### src/rtl/uart_pkg.sv
// Shared types and constants for the UART receive path.
package uart_pkg;

  typedef enum logic [2:0] {
    ST_IDLE   = 3'd0,
    ST_START  = 3'd1,
    ST_DATA   = 3'd2,
    ST_PARITY = 3'd3,
    ST_STOP   = 3'd4
  } rx_state_e;

  localparam logic PAR_EVEN = 1'b0;
  localparam logic PAR_ODD  = 1'b1;

  localparam logic [5:0] PRESC_8  = 6'd8;
  localparam logic [5:0] PRESC_16 = 6'd16;
  localparam logic [5:0] PRESC_32 = 6'd32;

  // Any oversampling ratio other than 16 or 32 runs at 8.
  function automatic logic [5:0] legal_prescale(input logic [5:0] p);
    case (p)
      PRESC_16, PRESC_32: return p;
      default:            return PRESC_8;
    endcase
  endfunction

endpackage

### src/rtl/uart_rx_sampler.sv
// Per-bit edge counter and 3-sample majority voter around mid-bit.
module uart_rx_sampler (
  input  logic       CLK,
  input  logic       RST,
  input  logic       clr_i,
  input  logic [5:0] prescale_i,
  input  logic       rx_i,
  output logic [5:0] edge_cnt_o,
  output logic       bit_end_o,
  output logic       sampled_bit_o,
  output logic       sample_done_o
);

  logic [5:0] edge_cnt_q, edge_cnt_d;
  logic [2:0] smp_q;
  logic [5:0] half;

  assign half          = prescale_i >> 1;
  assign edge_cnt_o    = edge_cnt_q;
  assign bit_end_o     = (edge_cnt_q == prescale_i - 6'd1);
  assign sample_done_o = (edge_cnt_q == half + 6'd2);
  assign sampled_bit_o = (smp_q[0] & smp_q[1]) | (smp_q[0] & smp_q[2]) | (smp_q[1] & smp_q[2]);

  always_comb begin
    edge_cnt_d = edge_cnt_q + 6'd1;
    if (clr_i || bit_end_o) edge_cnt_d = '0;
  end

  always_ff @(posedge CLK or negedge RST) begin
    if (!RST) begin
      edge_cnt_q <= '0;
      smp_q      <= '0;
    end else begin
      edge_cnt_q <= edge_cnt_d;
      if (edge_cnt_q == half - 6'd1) smp_q[0] <= rx_i;
      if (edge_cnt_q == half)        smp_q[1] <= rx_i;
      if (edge_cnt_q == half + 6'd1) smp_q[2] <= rx_i;
    end
  end

endmodule

### src/rtl/uart_rx.sv
// UART receiver: frame FSM, data shift register, parity/stop checks, registered outputs.
module uart_rx
  import uart_pkg::*;
#(
  parameter int unsigned DATA_WIDTH = 8
) (
  input  logic                  CLK,
  input  logic                  RST,
  input  logic                  RX_IN,
  input  logic                  PAR_EN,
  input  logic                  PAR_TYP,
  input  logic [5:0]            Prescale,
  output logic [DATA_WIDTH-1:0] P_DATA,
  output logic                  data_valid,
  output logic                  parity_error,
  output logic                  stop_error
);

  localparam int unsigned BCW = (DATA_WIDTH > 1) ? $clog2(DATA_WIDTH) : 1;

  rx_state_e             state_q, state_d;
  logic [BCW-1:0]        bit_cnt_q, bit_cnt_d;
  logic [DATA_WIDTH-1:0] shift_q, shift_d;
  logic [DATA_WIDTH-1:0] pdata_q, pdata_d;
  logic [5:0]            presc_q, presc_d;
  logic                  pen_q, pen_d;
  logic                  ptyp_q, ptyp_d;
  logic                  par_err_q, par_err_d;
  logic                  dv_q, dv_d;
  logic                  pe_q, pe_d;
  logic                  se_q, se_d;

  logic [5:0] edge_cnt_unused;
  logic       bit_end, sampled_bit, sample_done;

  // Counter clears whenever the next cycle is IDLE, so a new start edge always begins at 0.
  uart_rx_sampler u_sampler (
    .CLK           (CLK),
    .RST           (RST),
    .clr_i         (state_d == ST_IDLE),
    .prescale_i    (presc_q),
    .rx_i          (RX_IN),
    .edge_cnt_o    (edge_cnt_unused),
    .bit_end_o     (bit_end),
    .sampled_bit_o (sampled_bit),
    .sample_done_o (sample_done)
  );

  assign P_DATA       = pdata_q;
  assign data_valid   = dv_q;
  assign parity_error = pe_q;
  assign stop_error   = se_q;

  always_comb begin
    state_d   = state_q;
    bit_cnt_d = bit_cnt_q;
    shift_d   = shift_q;
    pdata_d   = pdata_q;
    presc_d   = presc_q;
    pen_d     = pen_q;
    ptyp_d    = ptyp_q;
    par_err_d = par_err_q;
    dv_d      = 1'b0;
    pe_d      = 1'b0;
    se_d      = 1'b0;
    case (state_q)
      ST_IDLE: begin
        if (!RX_IN) begin
          state_d   = ST_START;
          presc_d   = legal_prescale(Prescale);
          pen_d     = PAR_EN;
          ptyp_d    = PAR_TYP;
          par_err_d = 1'b0;
          bit_cnt_d = '0;
        end
      end
      ST_START: begin
        if (sample_done && sampled_bit) begin
          state_d = ST_IDLE;
        end else if (bit_end) begin
          state_d   = ST_DATA;
          bit_cnt_d = '0;
        end
      end
      ST_DATA: begin
        if (bit_end) begin
          shift_d = {sampled_bit, shift_q[DATA_WIDTH-1:1]};
          if (bit_cnt_q == BCW'(DATA_WIDTH - 1)) begin
            state_d   = pen_q ? ST_PARITY : ST_STOP;
            bit_cnt_d = '0;
          end else begin
            bit_cnt_d = bit_cnt_q + 1'b1;
          end
        end
      end
      ST_PARITY: begin
        if (bit_end) begin
          if (sampled_bit != ((^shift_q) ^ ptyp_q)) par_err_d = 1'b1;
          state_d = ST_STOP;
        end
      end
      ST_STOP: begin
        if (bit_end) begin
          state_d = ST_IDLE;
          if (par_err_q || !sampled_bit) begin
            pe_d = par_err_q;
            se_d = !sampled_bit;
          end else begin
            dv_d    = 1'b1;
            pdata_d = shift_q;
          end
        end
      end
      default: state_d = ST_IDLE;
    endcase
  end

  always_ff @(posedge CLK or negedge RST) begin
    if (!RST) begin
      state_q   <= ST_IDLE;
      bit_cnt_q <= '0;
      shift_q   <= '0;
      pdata_q   <= '0;
      presc_q   <= PRESC_8;
      pen_q     <= 1'b0;
      ptyp_q    <= PAR_EVEN;
      par_err_q <= 1'b0;
      dv_q      <= 1'b0;
      pe_q      <= 1'b0;
      se_q      <= 1'b0;
    end else begin
      state_q   <= state_d;
      bit_cnt_q <= bit_cnt_d;
      shift_q   <= shift_d;
      pdata_q   <= pdata_d;
      presc_q   <= presc_d;
      pen_q     <= pen_d;
      ptyp_q    <= ptyp_d;
      par_err_q <= par_err_d;
      dv_q      <= dv_d;
      pe_q      <= pe_d;
      se_q      <= se_d;
    end
  end

endmodule

### config.mk
export PLATFORM = asap7
export DESIGN_NAME = uart_rx
export DESIGN_NICKNAME = d
export VERILOG_FILES = /design/src/rtl/uart_pkg.sv /design/src/rtl/uart_rx_sampler.sv /design/src/rtl/uart_rx.sv
export SDC_FILE = /design/constraint.sdc
export NUM_CORES = 1
export LEC_CHECK = 0
export ABC_AREA = 1
export BUFFER_PORTS_ARGS = -buffer_cell BUFx2_ASAP7_75t_R
export CELL_PAD_IN_SITES_DETAIL_PLACEMENT = 0
export CELL_PAD_IN_SITES_GLOBAL_PLACEMENT = 1
export CORE_UTILIZATION = 53
export CORNER = WC
export DETAILED_ROUTE_END_ITERATION = 8
export PLACE_DENSITY = 0.95
export SLEW_MARGIN = 0
export SYNTH_ARGS = -nofsm -noshare
export SYNTH_HDL_FRONTEND = slang
export SYNTH_HIERARCHICAL = 1
export SYNTH_MINIMUM_KEEP_SIZE = 0
export SYNTH_SLANG_ARGS = --single-unit
### constraint.sdc
# times in ps, capacitances in fF
create_clock -name CLK -period 1950 [get_ports CLK]
set_clock_uncertainty 15 [all_clocks]
set_input_delay 390 -clock CLK [delete_from_list [all_inputs] [get_ports CLK]]
set_output_delay 390 -clock CLK [all_outputs]
set_load 2 [all_outputs]
### asap7_excerpts/config.mk
# Excerpt of asap7/config.mk
# A value set with ?= is a default, which the design's own settings replace.
export DONT_USE_CELLS          = *x1p*_ASAP7* *xp*_ASAP7*
export DONT_USE_CELLS          += SDF* ICG*
export IO_PLACER_H             ?= M4
export IO_PLACER_V             ?= M5
export PLACE_DENSITY ?= 0.60
export MIN_ROUTING_LAYER       ?= M2
export MIN_CLK_ROUTING_LAYER   ?= M4
export MAX_ROUTING_LAYER       ?= M7
### asap7_excerpts/tech.lef
# Excerpt of asap7/lef/asap7_tech_1x_201209.lef
LAYER M2
  TYPE ROUTING ;
  DIRECTION HORIZONTAL ;
  WIDTH 0.018 ;
  PITCH 0.045 0.036 ;
END M2
LAYER M3
  TYPE ROUTING ;
  DIRECTION VERTICAL ;
  PITCH 0.036 ;
  WIDTH 0.018 ;
END M3
LAYER M4
  TYPE ROUTING ;
  DIRECTION HORIZONTAL ;
  PITCH 0.048 ;
  WIDTH 0.024 ;
END M4
LAYER M5
  TYPE ROUTING ;
  DIRECTION VERTICAL ;
  PITCH 0.048 ;
  WIDTH 0.024 ;
END M5
LAYER M6
  TYPE ROUTING ;
  DIRECTION HORIZONTAL ;
  PITCH 0.064 ;
  WIDTH 0.032 ;
END M6
LAYER M7
  TYPE ROUTING ;
  DIRECTION VERTICAL ;
  PITCH 0.064 ;
  WIDTH 0.032 ;
  TYPE ROUTING ;
  DIRECTION VERTICAL ;
END M7
# Excerpt of asap7/lef/asap7sc7p5t_28_R_1x_220121a.lef
SITE asap7sc7p5t
  CLASS CORE ;
  SIZE 0.054 BY 0.270 ;
END asap7sc7p5t
### asap7_excerpts/setRC.tcl
# Excerpt of asap7/setRC.tcl
# Resistance in kohm and capacitance in fF, per um of wire. Final timing uses extracted values instead.
set_layer_rc -layer M2 -resistance 4.62311E-02 -capacitance 1.84542E-01
set_layer_rc -layer M3 -resistance 3.63251E-02 -capacitance 1.53955E-01
set_layer_rc -layer M4 -resistance 2.03083E-02 -capacitance 1.89434E-01
set_layer_rc -layer M5 -resistance 1.93005E-02 -capacitance 1.71593E-01
set_layer_rc -layer M6 -resistance 1.18619E-02 -capacitance 1.76146E-01
set_layer_rc -layer M7 -resistance 1.25311E-02 -capacitance 1.47030E-01
set_wire_rc -signal -resistance 3.23151E-02 -capacitance 1.73323E-01
set_wire_rc -clock -resistance 5.13971E-02 -capacitance 1.44549E-01
### asap7_excerpts/cells.lib
/* Parts of the Liberty data used for synthesis and timing (excerpt, values as in the source).
   Cells: for some kinds of gate, the type with the most instances after synthesis. Some cells of
   the worst setup path after layout are included. Delay tables are given for some arcs of that
   path. All files have the units and conditions of the first. Other cells, attributes and tables
   are omitted. */
/* asap7/lib/NLDM/asap7sc7p5t_INVBUF_RVT_SS_nldm_220122.lib.gz */
library (asap7sc7p5t_INVBUF_RVT_SS_nldm_211120) {
  delay_model : table_lookup;
  capacitive_load_unit (1,ff);
  leakage_power_unit : "1pW";
  time_unit : "1ps";
  voltage_unit : "1V";
  nom_temperature : 100;
  nom_voltage : 0.63;
  operating_conditions (PVT_0P63V_100C) {
    process : 1;
    temperature : 100;
    voltage : 0.63;
  }
  cell (INVx1_ASAP7_75t_R) {
    area : 0.04374;
    leakage_power () {
      value : 707.158;
    }
    pin (Y) {
      direction : output;
      function : "!A";
    }
    pin (A) {
      direction : input;
      capacitance : 0.578766;
      rise_capacitance : 0.578766;
      fall_capacitance : 0.578112;
    }
  }
}
/* asap7/lib/NLDM/asap7sc7p5t_SEQ_RVT_SS_nldm_220123.lib */
library (asap7sc7p5t_SEQ_RVT_SS_nldm_220123) {
  cell (DFFASRHQNx1_ASAP7_75t_R) {
    area : 0.37908;
    leakage_power () {
      value : 4004.39;
    }
    pin (QN) {
      direction : output;
      function : "IQN";
    }
    pin (CLK) {
      direction : input;
      capacitance : 0.433982;
      rise_capacitance : 0.433982;
      fall_capacitance : 0.433396;
    }
    pin (D) {
      direction : input;
      capacitance : 0.527811;
      rise_capacitance : 0.527811;
      fall_capacitance : 0.521693;
    }
    pin (RESETN) {
      direction : input;
      capacitance : 0.704025;
      rise_capacitance : 0.704025;
      fall_capacitance : 0.701066;
    }
    pin (SETN) {
      direction : input;
      capacitance : 1.02641;
      rise_capacitance : 1.02641;
      fall_capacitance : 1.0259;
    }
    ff (IQN,IQNN) {
      clear : "!SETN";
      clocked_on : "CLK";
      next_state : "!D";
      preset : "!RESETN";
    }
  }
}
/* asap7/lib/NLDM/asap7sc7p5t_SIMPLE_RVT_SS_nldm_211120.lib.gz */
library (asap7sc7p5t_SIMPLE_RVT_SS_nldm_211120) {
  lu_table_template (delay_template_7x7_x1) {
    variable_1 : input_net_transition;
    variable_2 : total_output_net_capacitance;
  }
  cell (AND4x1_ASAP7_75t_R) {
    area : 0.10206;
    pin (Y) {
      direction : output;
      function : "(A * B * C * D)";
      timing () {
        related_pin : "D";
        timing_sense : positive_unate;
        timing_type : combinational;
        cell_rise (delay_template_7x7_x1) {
          index_1 ("5, 10, 20, 40, 80, 160, 320");
          index_2 ("0.72, 1.44, 2.88, 5.76, 11.52, 23.04, 46.08");
          values ( \
            "43.3914, 49.9069, 60.9127, 80.4772, 117.769, 191.556, 338.79", \
            "44.5257, 51.027, 62.0362, 81.602, 118.901, 192.684, 339.922", \
            "46.4281, 52.9465, 63.9305, 83.499, 120.806, 194.587, 341.828", \
            "49.7909, 56.275, 67.2258, 86.797, 124.097, 197.876, 345.118", \
            "55.1889, 61.8948, 73.0476, 92.7274, 130.075, 203.869, 351.122", \
            "63.6365, 70.4757, 81.997, 101.987, 139.692, 213.554, 360.796", \
            "76.2122, 83.6439, 95.6035, 116.203, 154.206, 228.543, 376.109" \
          );
        }
      }
    }
    pin (A) {
      direction : input;
      capacitance : 0.553061;
      rise_capacitance : 0.552403;
      fall_capacitance : 0.553061;
    }
    pin (B) {
      direction : input;
      capacitance : 0.510941;
      rise_capacitance : 0.510941;
      fall_capacitance : 0.502132;
    }
    pin (C) {
      direction : input;
      capacitance : 0.507309;
      rise_capacitance : 0.507309;
      fall_capacitance : 0.496968;
    }
    pin (D) {
      direction : input;
      capacitance : 0.526481;
      rise_capacitance : 0.526481;
      fall_capacitance : 0.514802;
    }
  }
  cell (NAND2x1_ASAP7_75t_R) {
    area : 0.08748;
    leakage_power () {
      value : 1019.9;
    }
    pin (Y) {
      direction : output;
      function : "(!A) + (!B)";
    }
    pin (A) {
      direction : input;
      capacitance : 0.924899;
      rise_capacitance : 0.924899;
      fall_capacitance : 0.89242;
    }
    pin (B) {
      direction : input;
      capacitance : 0.924444;
      rise_capacitance : 0.924352;
      fall_capacitance : 0.924444;
    }
  }
  cell (NOR2x1_ASAP7_75t_R) {
    area : 0.08748;
    leakage_power () {
      value : 1352.53;
    }
    pin (Y) {
      direction : output;
      function : "(!A * !B)";
    }
    pin (A) {
      direction : input;
      capacitance : 0.940205;
      rise_capacitance : 0.913092;
      fall_capacitance : 0.940205;
    }
    pin (B) {
      direction : input;
      capacitance : 0.955654;
      rise_capacitance : 0.955654;
      fall_capacitance : 0.953931;
    }
  }
  cell (NOR3x1_ASAP7_75t_R) {
    area : 0.16038;
    pin (Y) {
      direction : output;
      function : "(!A * !B * !C)";
      timing () {
        related_pin : "B";
        timing_sense : negative_unate;
        timing_type : combinational;
        cell_rise (delay_template_7x7_x1) {
          index_1 ("5, 10, 20, 40, 80, 160, 320");
          index_2 ("0.72, 1.44, 2.88, 5.76, 11.52, 23.04, 46.08");
          values ( \
            "16.7035, 21.378, 30.6362, 49.0691, 85.875, 159.453, 306.579", \
            "18.1799, 22.8819, 32.1787, 50.6415, 87.4749, 161.027, 308.171", \
            "20.7815, 25.4844, 34.836, 53.3322, 90.1387, 163.71, 310.867", \
            "24.4651, 29.9431, 39.6699, 58.1185, 95.0361, 168.601, 315.728", \
            "28.5836, 35.424, 47.1628, 67.5522, 104.504, 178.196, 325.126", \
            "32.2866, 41.322, 56.4372, 81.2919, 122.679, 196.167, 343.224", \
            "33.5753, 45.9057, 66.2572, 98.0013, 149.621, 233.367, 381.518" \
          );
        }
      }
    }
    pin (A) {
      direction : input;
      capacitance : 1.23665;
      rise_capacitance : 1.23665;
      fall_capacitance : 1.23195;
    }
    pin (B) {
      direction : input;
      capacitance : 1.19875;
      rise_capacitance : 1.16281;
      fall_capacitance : 1.19875;
    }
    pin (C) {
      direction : input;
      capacitance : 1.15363;
      rise_capacitance : 1.11065;
      fall_capacitance : 1.15363;
    }
  }
}
Yosys cells after proc, flatten, opt, wreduce, memory -nomap -nowiden
Index checks and enable logic that the tools add are counted.
{ "word_totals": {"register_bits": 43, "inputBits": 11, "out_inout_bits": 11, "wordCells": 93} }
{ "op_classes": {"add_sub_neg": 6, "eq_ne": 19, "mux": 30, "n_bitwise": 8, "n_reduce_logical": 15} }
{ "ops": {"columns": ["cell", "n"], "rows": [
  ["$mux W3", 13],
  ["$eq A6 B6 Y1", 4],
  ["$pmux W3 S5", 1],
  ["$mux W1", 12],
  ["$mux W6", 2],
  ["$pmux W3 S3", 1],
  ["$reduce_xor A8 Y1", 1],
  ["$add A5 B1 Y6 const B", 1],
  ["$add A5 B2 Y6 const B", 1],
  ["$add A6 B1 Y6 const B", 1],
  ["$eq A3 B2 Y1 const B", 2],
  ["$eq A3 B3 Y1 const B", 2],
  ["$eq A6 B5 Y1", 1],
  ["$eq A6 B5 Y1 const B", 1],
  ["$eq A6 B6 Y1 const B", 1],
  ["$logic_not A3 Y1", 2],
  ["$ne A2 B1 Y1 const B", 3],
  ["$ne A2 B2 Y1 const B", 3],
  ["$sub A5 B1 Y6 const B", 1],
  ["$sub A6 B1 Y6 const B", 1],
  ["$reduce_and A5 Y1", 1],
  ["$reduce_and A2 Y1", 2],
  ["$reduce_and A4 Y1", 1],
  ["$add A3 B1 Y3 const B", 1],
  ["other kinds (14)", 19]
]} }

Logic depth before layout (Yosys ltp)
{ "depth": {"depth_word": 9, "mapped_depth": 16, "mapped_depth_nobuf": 12} }

Cells and area by module
Netlist, hierarchy kept.
{ "by_module_without_submodules": {"columns": ["mod", "n_inst", "cells_per_inst", "area_per_inst_um2", "seq_area_each_um2"], "rows": [
  ["uart_rx", 1, 213, 28.708, 11.751],
  ["uart_rx_sampler", 1, 149, 18.415, 3.412]
]} }

Worst setup path before layout
No wires, ideal clock.
{ "synth_timing": {"kind": "input -> register", "start": "in RX_IN", "end": "reg u_sampler.edge_cnt_q[0] (netlist: u_sampler/edge_cnt_o[0])", "setup_ps": 39.1, "arrival_time_ps": 617.0, "required_ps": 1895.9, "slack_ps": 1278.9, "path_stages": 8, "path_buffers": 2, "cell_sequence": "INVx1 -> AND3x1 -> AO21x1 -> OR3x1 -> BUFx2 -> NOR3x1 -> BUFx2 -> AOI211x1"} }
{ "synth_between": {"elab_chain_cells": 5} }
{ "synth_lines": {"columns": ["item", "line_no", "rtl"], "rows": [
  ["from (decl)", "uart_rx.sv:9", "input logic RX_IN,"],
  ["$mux W3", "uart_rx.sv:68", "if (!RX_IN) begin"],
  ["$pmux W3 S5", "uart_rx.sv:66", "case (state_q)"],
  ["via state_d[0]", "uart_rx.sv:21", "rx_state_e state_q, state_d;"],
  ["$logic_not A3 Y1", "uart_rx.sv:40", ".clr_i (state_d == ST_IDLE),"],
  ["$logic_or A1 B1 Y1", "uart_rx_sampler.sv:26", "if (clr_i || bit_end_o) edge_cnt_d = '0;"],
  ["$mux W6", "uart_rx_sampler.sv:26", null],
  ["via u_sampler.edge_cnt_d[0]", "uart_rx_sampler.sv:14", "logic [5:0] edge_cnt_q, edge_cnt_d;"],
  ["to (signal assigned)", "uart_rx_sampler.sv:34", "edge_cnt_q <= edge_cnt_d;"],
  ["to (decl)", "uart_rx_sampler.sv:14", null]
]} }
The timed path passes the listed nets, and every way through them passes these cells.
A chain may end at the register's enable or synchronous reset.

Final worst setup path
{ "layout_timing": {"start": "reg presc_q[3]", "end": "reg u_sampler.edge_cnt_q[1] (netlist: u_sampler/edge_cnt_o[1])"} }
{ "layout_between": {"elab_chain_cells": 8, "elab_cells_between_ends": 14, "cone_classes": "2 x add/sub; 2 x eq/ne; 7 x mux; 3 x reduce/logical"} }
{ "layout_lines": {"columns": ["item", "line_no", "rtl"], "rows": [
  ["from (decl)", "uart_rx.sv:25", "logic [5:0] presc_q, presc_d;"],
  ["from (signal assigned)", "uart_rx.sv:136", "presc_q <= presc_d;"],
  ["$sub A6 B1 Y6 *", "uart_rx_sampler.sv:20", "assign bit_end_o = (edge_cnt_q == prescale_i - 6'd1);"],
  ["$eq A6 B6 Y1 *", "uart_rx_sampler.sv:20", null],
  ["via bit_end", "uart_rx.sv:34", "logic bit_end, sampled_bit, sample_done;"],
  ["$mux W3", "uart_rx.sv:80", "end else if (bit_end) begin"],
  ["$mux W3", "uart_rx.sv:78", "if (sample_done && sampled_bit) begin"],
  ["$pmux W3 S5", "uart_rx.sv:66", null],
  ["$logic_not A3 Y1", "uart_rx.sv:40", null],
  ["$logic_or A1 B1 Y1 *", "uart_rx_sampler.sv:26", null],
  ["$mux W6 *", "uart_rx_sampler.sv:26", null],
  ["via u_sampler.edge_cnt_d[1]", "uart_rx_sampler.sv:14", null]
]} }
Mark *: on every way through the listed nets, which the timed path passes. The rest lies on a longest branch.

Cells and area after synthesis, for the excerpt's cell types
{ "synth_cell_usage": {"columns": ["cell_type", "n", "area_um2"], "rows": [
  ["NAND2x1", 51, 4.461],
  ["INVx1", 50, 2.187],
  ["DFFASRHQNx1", 40, 15.163],
  ["NOR2x1", 39, 3.412],
  ["NOR3x1", 5, 0.802],
  ["AND4x1", 2, 0.204],
  ["other types (35)", 175, 20.893],
  ["total", 362, 47.123]
]} }

Worst setup path after layout, arc by arc
Extracted parasitics: loads include the wires, and delays are computed at the effective capacitance, not at the whole load.
{ "layout_path_start": {"kind": "register -> register", "launch_clock_arrival_ps": 80.1} }
{ "layout_arcs": {"columns": ["cell_type", "pins", "edge_in_out", "wire_delay_in_ps", "in_slew_ps", "load_cap_fF", "cell_delay_ps", "out_arrival_ps"], "rows": [
  ["DFFASRHQNx1", "CLK->QN", "rise->fall", 0.0, 54.6, 1.91, 110.7, 190.8],
  ["INVx1", "A->Y", "fall->rise", 0.2, 50.6, 6.47, 63.8, 254.7],
  ["NOR2x1", "A->Y", "rise->fall", 0.4, 102.6, 2.74, 53.4, 308.5],
  ["AND2x2", "B->Y", "fall->fall", 0.3, 54.6, 1.31, 44.5, 353.3],
  ["NOR3x1", "B->Y", "fall->rise", 0.1, 15.6, 1.01, 21.5, 374.9],
  ["NOR2x1", "B->Y", "rise->fall", 0.1, 28.2, 2.08, 25.3, 400.2],
  ["NOR2x2", "B->Y", "fall->rise", 0.1, 32.7, 6.03, 35.1, 435.4],
  ["AND2x2", "B->Y", "rise->rise", 1.3, 53.8, 7.33, 62.8, 499.5],
  ["AND4x1", "D->Y", "rise->rise", 0.6, 62.5, 2.12, 64.6, 564.8],
  ["AND3x1", "A->Y", "rise->rise", 0.1, 43.2, 0.63, 42.2, 607.1],
  ["OR3x1", "C->Y", "rise->rise", 0.1, 19.1, 2.04, 34.3, 641.5],
  ["NOR3x1", "B->Y", "rise->fall", 0.2, 35.0, 5.53, 48.9, 690.6],
  ["AOI211x1", "B->Y", "fall->rise", 0.9, 73.0, 0.74, 31.3, 722.8]
]} }
{ "layout_capture": {"arrival_time_ps": 722.9, "required_ps": 1989.4, "slack_ps": 1266.5} }

==> impl_metrics.py <==
metrics = {
    "worst_setup_path": {
        "arrival_ps": 723,
        "critical_path_class": "flop to flop",
        "worstPathCellList": "INVx1, NOR2x1, AND2x2, NOR3x1, NOR2x1, NOR2x2, AND2x2, AND4x1, AND3x1, OR3x1, NOR3x1, AOI211x1",
        "reg2reg_depth": 12,
        "rrSetupSlack_ps": 1266,
        "worstSetupEndpointType": "flop",
        "worstSetupStartpointType": "flop",
        "slowest_stage": "DFFASRHQNx1",
        "path_max_fanout": 8,
        "critical_path.max_stage_delay_ps": 111,
        "crit_required_ps": 1989,
    },
    "sta": {
        "slew_violations": 0,
        "slew_headroom_pct": 53.6,
        "fmax_mhz": 1460,
        "period_share_pct": 35.1,
        "setup_viol": 0,
        "period_needed_ps": 684,
        "fin_tns_setup_ps": 0,
        "finalHoldViolCount": 0,
        "rsz0062_at_grt": "false",
        "worst_slew_pin_slew_ps": 149,
    },
    "pwr": {
        "power.density_nw_per_um2": 1470,
        "power_mw": 0.0743,
        "peakVddDrop_uv": 612,
        "leakagePower_nw": 510,
    },
    "placement": {
        "port_buffers": 21,
        "dp_cells": 470,
        "hpwl_um": 571,
        "place.gp.congestion": 0.526,
        "dpl-instance-area_um2": 49.7,
    },
    "die": {
        "coreArea_um2": 86.3,
        "die_x_um": 11.4,
        "num_rows": 34,
        "dieArea_um2": 131,
        "io_pins": 22,
        "die_y_um": 11.4,
        "initial_core_util_pct": 54.6,
    },
    "clock_network": {
        "clk_path_buf_depth": 2,
        "clk_pin_slew_worst_paths_ps": 55,
        "clock_latency_ps": 82,
        "cts_tree": "built",
        "post-cts-setup-buffer-count": 0,
        "cts_root_buffer": "BUFx2",
        "ctsHoldBuffers": 0,
        "ctsResizeCount": 0,
        "cts_sinks": 40,
        "cts_buffers": 5,
        "cts_htree_levels": 2,
    },
    "drt": {
        "routed_via_density": 5.96,
        "via_count": 2850,
        "route.detailed.drc": 0,
        "initialDrtViolationCount": 82,
        "wl_um": 696,
        "wl_per_cell_um": 1.46,
        "antenna_left": 0,
        "firstDrtPassIters": 3,
    },
    "layout": {
        "final_common_cell": "NAND2x1",
        "final_cell_mix": "NAND2x1 (51), INVx1 (49), DFFASRHQNx1 (40), TIEHIx1 (40), NOR2x1 (39)",
        "fill_cells": 483,
        "nets": 420,
        "n_antenna_cell": 0,
        "final_cells": 478,
        "drive_gt1_share_pct": 22.7,
        "final_util_pct": 58.5,
        "stdcell_area_um2": 50.5,
        "syn2layout_area_growth_pct": 7.22,
    },
    "global_route": {
        "grt_pass1_vias": 2661,
        "grt_pass1_wl_mm": 1.20,
        "grt.total_usage_pct": 6.78,
        "grt_overflow": 0,
        "grt_max_degree": 23,
    },
    "hold_path": {
        "min_path_type": "flop to flop",
        "min_path_cells": 1,
    },
    "synthesis": {
        "netlist_area_um2": 47.1,
        "netlist_instances": 361,
        "postSynthAreaPerCell_um2": 0.130,
        "synth_warnings": 33,
    },
    "flow_run": {
        "drv_cap": 0,
    },
    "status": {
        "outcome": "finished clean",
    },
}
power breakdown:
part | total [mW] | internal, mW | switching, mW
Combinational | 0.0408 | 0.0182 | 0.0222
Clock | 0.0106 | 0.00414 | 0.00641
Sequential | 0.0230 | 0.0186 | 0.00432
cell type report:
type,instances,area [µm²],share of cell area (%)
inverter,59,2.76,5.46
tie,45,1.97,3.90
tap,68,1.98,3.93
clock buffer,6,0.569,1.13
sequential,40,15.2,30.0
timing repair buffer,22,1.60,3.18
clock inverter,2,0.160,0.318
multi-input combinational,236,26.3,52.1
registers in the layout (all words and copies together) (netlist names), 3 cells and up:
name,cells
bit_cnt_q,3
presc_q,3
u_sampler/edge_cnt_o,6
state_q,3
shift_q,8
P_DATA,8
u_sampler/smp_q,3
critical path: cells and delay by family, from the launching register on:
family                 cells  cell delay, ps
and+or+nand+nor           10             433
DFF                        1             111
buffers and inverters      1              64
AOI/OAI and AO/OA          1              31
final timing paths:
path | from | to
max | presc_q[3] | u_sampler/edge_cnt_o[1]
min reg2reg | presc_q[3] | presc_q[3]
min in group asynchronous | RST | P_DATA[3]
max in group asynchronous | RST | presc_q[3]
min | presc_q[3] | presc_q[3]
max reg2reg | presc_q[3] | u_sampler/edge_cnt_o[1]
layer usage:
layer	routed length [µm]	track usage [%]	up-vias
M1	-	-	1162
M2	293	16.1	1577
M3	341	13.6	93
M4	47	1.80	18
M5	13	1.59	0
M6	0	0	0
M7	0	0	-
metrics by stage:
step / hold WS, ps / worst slack, ps
2_1_floorplan: 66.5 / 1279
3_3_place_gp: 72.0 / 1252
3_5_place_dp: 74.9 / 1244
4_1_cts: 73.2 / 1267
5_1_grt: 75.4 / 1244
6_report: 71.8 / 1266
No activity file was read; power rests on OpenSTA's default activity.
